==> src/rtl/instr_sequencer.sv <==
// Multi-cycle FETCH/DECODE/EXECUTE/MEMORY/WRITEBACK control sequencer for the LEGv8 core.
// Optional single-step start input enabled by defining INSTR_SEQUENCER_SINGLE_STEP_EN.
module instr_sequencer #(
  parameter int MEM_TIMEOUT = 255,
  parameter int CNT_W       = 32
) (
  input  logic             clk,
  input  logic             reset,
  input  logic             run,
`ifdef INSTR_SEQUENCER_SINGLE_STEP_EN
  input  logic             step,
`endif
  input  logic             fetch_ack,
  input  logic             mem_read,
  input  logic             mem_write,
  input  logic             reg_write,
  input  logic             mem_ack,
  output logic             fetch_req,
  output logic             ir_load,
  output logic             reg_read_en,
  output logic             alu_en,
  output logic             mem_req,
  output logic             wb_en,
  output logic             pc_update,
  output logic             busy,
  output logic             fault,
  output logic [2:0]       state,
  output logic [CNT_W-1:0] retired
);

  typedef enum logic [2:0] {
    S_IDLE      = 3'd0,
    S_FETCH     = 3'd1,
    S_DECODE    = 3'd2,
    S_EXECUTE   = 3'd3,
    S_MEMORY    = 3'd4,
    S_WRITEBACK = 3'd5,
    S_FAULT     = 3'd6
  } state_t;

  // Counter only needs to reach MEM_TIMEOUT-1.
  localparam int TMO_W = (MEM_TIMEOUT > 2) ? $clog2(MEM_TIMEOUT) : 1;
  localparam logic [TMO_W-1:0] TMO_LAST = TMO_W'((MEM_TIMEOUT > 0) ? MEM_TIMEOUT - 1 : 0);

  state_t           r_state;
  state_t           w_next;
  logic             r_mem_read;
  logic             r_mem_write;
  logic             r_reg_write;
  logic [TMO_W-1:0] r_tmo_cnt;
  logic [CNT_W-1:0] r_retired;
  logic             w_start;
  logic             w_tmo_hit;

`ifdef INSTR_SEQUENCER_SINGLE_STEP_EN
  assign w_start = run | step;
`else
  assign w_start = run;
`endif

  assign w_tmo_hit = (MEM_TIMEOUT != 0) && (r_tmo_cnt == TMO_LAST);

  // NOTE: sequential state uses non-blocking assignments so every flop samples pre-edge values.
  always_ff @(posedge clk) begin
    if (reset) r_state <= S_IDLE;
    else       r_state <= w_next;
  end

  always_ff @(posedge clk) begin
    if (reset) begin
      r_mem_read  <= 1'b0;
      r_mem_write <= 1'b0;
      r_reg_write <= 1'b0;
      r_tmo_cnt   <= '0;
      r_retired   <= '0;
    end else begin
      if (r_state == S_DECODE) begin
        r_mem_read  <= mem_read;
        r_mem_write <= mem_write;
        r_reg_write <= reg_write;
      end
      // Held at zero outside MEMORY, so every MEMORY visit starts counting from zero.
      if (r_state == S_MEMORY) r_tmo_cnt <= r_tmo_cnt + 1'b1;
      else                     r_tmo_cnt <= '0;
      if (r_state == S_WRITEBACK) r_retired <= r_retired + 1'b1;
    end
  end

  // NOTE: default assignment first so no path through the case leaves a latch.
  always_comb begin
    w_next = r_state;
    case (r_state)
      S_IDLE:      if (w_start) w_next = S_FETCH;
      S_FETCH:     if (fetch_ack) w_next = S_DECODE;
      S_DECODE:    w_next = S_EXECUTE;
      S_EXECUTE:   w_next = (r_mem_read | r_mem_write) ? S_MEMORY : S_WRITEBACK;
      S_MEMORY: begin
        if (mem_ack)        w_next = S_WRITEBACK;
        else if (w_tmo_hit) w_next = S_FAULT;
      end
      S_WRITEBACK: w_next = run ? S_FETCH : S_IDLE;
      S_FAULT:     w_next = S_FAULT;
      default:     w_next = S_IDLE;
    endcase
  end

  always_comb begin
    fetch_req   = 1'b0;
    ir_load     = 1'b0;
    reg_read_en = 1'b0;
    alu_en      = 1'b0;
    mem_req     = 1'b0;
    wb_en       = 1'b0;
    pc_update   = 1'b0;
    fault       = 1'b0;
    case (r_state)
      S_FETCH: begin
        fetch_req = 1'b1;
        ir_load   = fetch_ack;
      end
      S_DECODE:    reg_read_en = 1'b1;
      S_EXECUTE:   alu_en      = 1'b1;
      S_MEMORY:    mem_req     = 1'b1;
      S_WRITEBACK: begin
        pc_update = 1'b1;
        wb_en     = r_reg_write;
      end
      S_FAULT:     fault = 1'b1;
      default: ;
    endcase
    busy = (r_state != S_IDLE) && (r_state != S_FAULT);
  end

  assign state   = r_state;
  assign retired = r_retired;

endmodule

==> config.mk <==
export PLATFORM = asap7
export DESIGN_NAME = instr_sequencer
export DESIGN_NICKNAME = d
export VERILOG_FILES = /design/src/rtl/instr_sequencer.sv
export SDC_FILE = /design/constraint.sdc
export NUM_CORES = 1
export LEC_CHECK = 0
export BUFFER_PORTS_ARGS = -buffer_cell BUFx4_ASAP7_75t_R
export CELL_PAD_IN_SITES_DETAIL_PLACEMENT = 2
export CELL_PAD_IN_SITES_GLOBAL_PLACEMENT = 2
export CORE_UTILIZATION = 32
export CORNER = BC
export DETAILED_ROUTE_END_ITERATION = 8
export PLACE_DENSITY = 0.82
export SYNTH_ARGS = -nofsm -noshare
export SYNTH_HDL_FRONTEND = slang
export SYNTH_SLANG_ARGS = --single-unit
==> constraint.sdc <==
# times in ps, capacitances in fF
create_clock -name clk -period 325 [get_ports clk]
set_input_delay 32.5 -clock clk [delete_from_list [all_inputs] [get_ports clk]]
set_output_delay 32.5 -clock clk [all_outputs]
set_load 0.5 [all_outputs]
==> insert_results.sql <==
INSERT INTO impl_metrics (metric_group, metric, value, unit) VALUES
('layout', 'area_occupied_by_registers', '13.4', 'um2'),
('clock_network', 'h-tree-depth', '2', ''),
('pwr', 'p_clk_frac', '0.370', ''),
('routing', 'num_vias', '2513', ''),
('clock_network', 'cts.sink_count', '46', ''),
('die', 'core', '106', 'um2'),
('synth', 'synthTopCellsByArea', 'DFFHQNx1_ASAP7_75t_R, OR4x1_ASAP7_75t_R, AND2x2_ASAP7_75t_R', ''),
('timing', 'hold_viol', '0', ''),
('timing', 'max_clock_freq', '4070', 'MHz'),
('clock_network', 'clock_tree_from_tritoncts', 'done', ''),
('critical_path', 'rrSetupSlack', '79', 'ps'),
('synth', 'syn-mean-instance-area', '0.127', 'um2'),
('worst_hold_path', 'worst_hold_path.endpoint', 'retired[29]', ''),
('die', 'initial_core_util', '0.328', ''),
('layout', 'fin_util', '0.397', ''),
('layout', 'post_route_cells_drive_above_1_share', '0.379', ''),
('pwr', 'powerDensity', '9140', 'mW/mm2'),
('synth', 'synth_async_sr_flop_share', '0', ''),
('synth', 'yosys.cell_count.top_type', 'DFFHQNx1_ASAP7_75t_R', ''),
('layout', 'final.fill_count', '621', ''),
('critical_path', 'setup.worst_path.class', 'reg2out', ''),
('clock_network', 'clkTransAtPathRegs', '33', 'ps'),
('critical_path', 'critical_path.max_fanout', '12', ''),
('clock_network', 'cts-buffers-inserted', '5', ''),
('timing', 'worst_pin_slew', '97.1', 'ps'),
('synth', 'synthesis_warnings', '1', ''),
('synth', 'mappedNetlistNets', '283', ''),
('status', 'outcome', 'finished clean', ''),
('routing', 'ant_nets', '0', ''),
('synth', 'post-synth-top-area-fraction', '0.385', ''),
('pwr', 'p_sw_frac', '0.231', ''),
('synth', 'ys_ff_latch', '46', ''),
('die', 'num_rows', '38', ''),
('layout', 'n_antenna_cell', '0', ''),
('clock_network', 'clk_latency', '43', 'ps'),
('timing', 'layout_min_cycle_time', '246', 'ps'),
('timing', 'grt_setup_unrepaired', 'no', ''),
('worst_hold_path', 'min_from', 'reset', ''),
('critical_path', 'critPathRequiredTime', '293', 'ps'),
('pwr', 'intPower', '0.000296', 'W'),
('routing', 'first_pass_iters', '3', ''),
('global_routing', 'grt_pass1_wl', '1.23', 'mm'),
('pwr', 'p_sw', '0.0000891', 'W'),
('clock_network', 'clock_tree.root_cell', 'BUFx2_ASAP7_75t_R', ''),
('die', 'die_width', '12.4', 'um'),
('synth', 'synthCells', '275', ''),
('layout', 'syn_to_final_growth', '21.0', '%'),
('die', 'die_height', '12.4', 'um'),
('critical_path', 'critPathLaunchType', 'flip-flop', ''),
('synth', 'synth_cell_type_count', '27', ''),
('clock_network', 'max-clock-path-buffers', '2', ''),
('routing', 'post_drt_via_cell_ratio', '6.31', ''),
('synth', 'syn_area', '34.9', 'um2'),
('critical_path', 'r2r_depth', '5', ''),
('timing', 'finClkSkew', '3.91', 'ps'),
('routing', 'detail_route.wl_per_cell', '1.89', 'um'),
('synth', 'synth.yosys.seq_area_share', '0.385', ''),
('global_routing', 'sum_of_overflow_across_all_layers_after_global_routing', '0', ''),
('pwr', 'max-vdd-ir-drop', '0.00283', 'V'),
('placed_design', 'gp_congestion', '0.532', ''),
('timing', 'period_share', '0.757', ''),
('layout', 'multi_input_comb_area', '18.4', 'um2'),
('routing', 'route.detailed.drc', '0', ''),
('die', 'design.portCount', '52', ''),
('job', 'max_cap_viol_count', '0', ''),
('die', 'design.die.area', '155', 'um2'),
('global_routing', 'grt_pass1_vias', '2535', ''),
('placed_design', 'post_detailed_placement_half_perimeter_wirelength', '588', 'um'),
('synth', 'post_synth_most_frequent_cells', 'DFFHQNx1_ASAP7_75t_R, INVx1_ASAP7_75t_R, AND2x2_ASAP7_75t_R', ''),
('timing', 'max_transition_margin', '0.697', ''),
('timing', 'timing.setup.tns', '0', 'ps');
registers in the layout, indices dropped and copies added, names as in the netlist:
register	flops
r_tmo_cnt	8
state	3
r_mem_read	1
retired	32
r_reg_write	1
r_mem_write	1
per-layer routing:
layer / routed length (um) / track usage / vias up
M2: 307 / 0.133 / 1367
M1: - / - / 1021
M3: 368 / 0.127 / 94
M5: 27 / 0.0204 / 0
M6: 0 / 0 / 0
M7: 0 / 0 / -
M4: 49 / 0.0232 / 31
power by group through the flow:
stage | sequential [W] | combinational, W | clock [W]
2_1_floorplan | 0.000224 | 0.0000169 | 0
3_3_place_gp | 0.000226 | 0.0000247 | 0
3_5_place_dp | 0.000226 | 0.0000249 | 0
4_1_cts | 0.000218 | 0.0000253 | 0.000146
5_1_grt | 0.000218 | 0.0000263 | 0.000152
6_report | 0.000218 | 0.0000251 | 0.000143
placed cells by master, fill, tap and decap left out, types with 2 or more instances in the layout:
master and n:
DFFHQNx1_ASAP7_75t_R 46, AND2x2_ASAP7_75t_R 26, OAI21x1_ASAP7_75t_R 14, OA211x2_ASAP7_75t_R 5, XNOR2x2_ASAP7_75t_R 14, OR3x1_ASAP7_75t_R 22
NAND2x1_ASAP7_75t_R 7, INVx1_ASAP7_75t_R 41, OR4x1_ASAP7_75t_R 23, BUFx4_ASAP7_75t_R 51, XNOR2x1_ASAP7_75t_R 5, XOR2x2_ASAP7_75t_R 2
OR2x2_ASAP7_75t_R 7, AO32x1_ASAP7_75t_R 2, AND3x1_ASAP7_75t_R 22, OR3x4_ASAP7_75t_R 3, OR4x2_ASAP7_75t_R 2, OR5x1_ASAP7_75t_R 10
BUFx2_ASAP7_75t_R 7, AO21x1_ASAP7_75t_R 4
metrics by stage:
step           total power, W  worst slack, ps  hold WS (ps)  cell area (um2)  std cells
2_1_floorplan        0.000241              117          27.2             34.9        275
3_3_place_gp         0.000251             88.6          46.3             41.2        389
3_5_place_dp         0.000251             82.3          46.9             41.2        389
4_1_cts              0.000389             79.6          9.41             42.2        398
5_1_grt              0.000396             69.7          9.28             42.2        398
6_report             0.000385             79.1          11.8             42.2        398
area by class of cell:
type                    instances  share of cell area
multi-input cells             174               0.437
flip-flops and latches         46               0.318
repair buffers                 53               0.127
well taps                      76              0.0525
inverters                      41              0.0425
clock buffers                   7              0.0207
clock inverters                 1             0.00173
worst max-delay path by stage:
| stage | start | end | slack, ps | depth (start not counted) |
|---|---|---|---|---|
| floorplan | retired[7] | retired[26] | 117 | 7 |
| global placement | state[1] | retired[23] | 89 | 5 |
| detailed placement | state[1] | retired[23] | 82 | 5 |
| CTS | state[0] | reg_read_en | 80 | 4 |
| global route | state[1] | retired[23] | 70 | 5 |
| finish | state[0] | reg_read_en | 79 | 4 |
worst max-delay path, cell delays in order, from the launching register on:
cell                  delay (ps)
DFFHQNx1_ASAP7_75t_R          66
INVx1_ASAP7_75t_R             32
OR3x1_ASAP7_75t_R             42
INVx1_ASAP7_75t_R             12
BUFx4_ASAP7_75t_R             19
kinds of logic after synthesis:
kind of cell / count (synthesis) / share of synthesized area
buffers and inverters: 55 / 0.0862
xor gates and xnor gates: 21 / 0.0987
DFF: 46 / 0.385
and+or+nand+nor: 126 / 0.344
AOI/OAI and AO/OA: 27 / 0.0866
timing repair:
action                    4_1_cts  5_1_grt
hold endpoints to repair        1        0
hold buffers                    1        0
resized for setup               0        0
(Power assumes the default switching activity.)
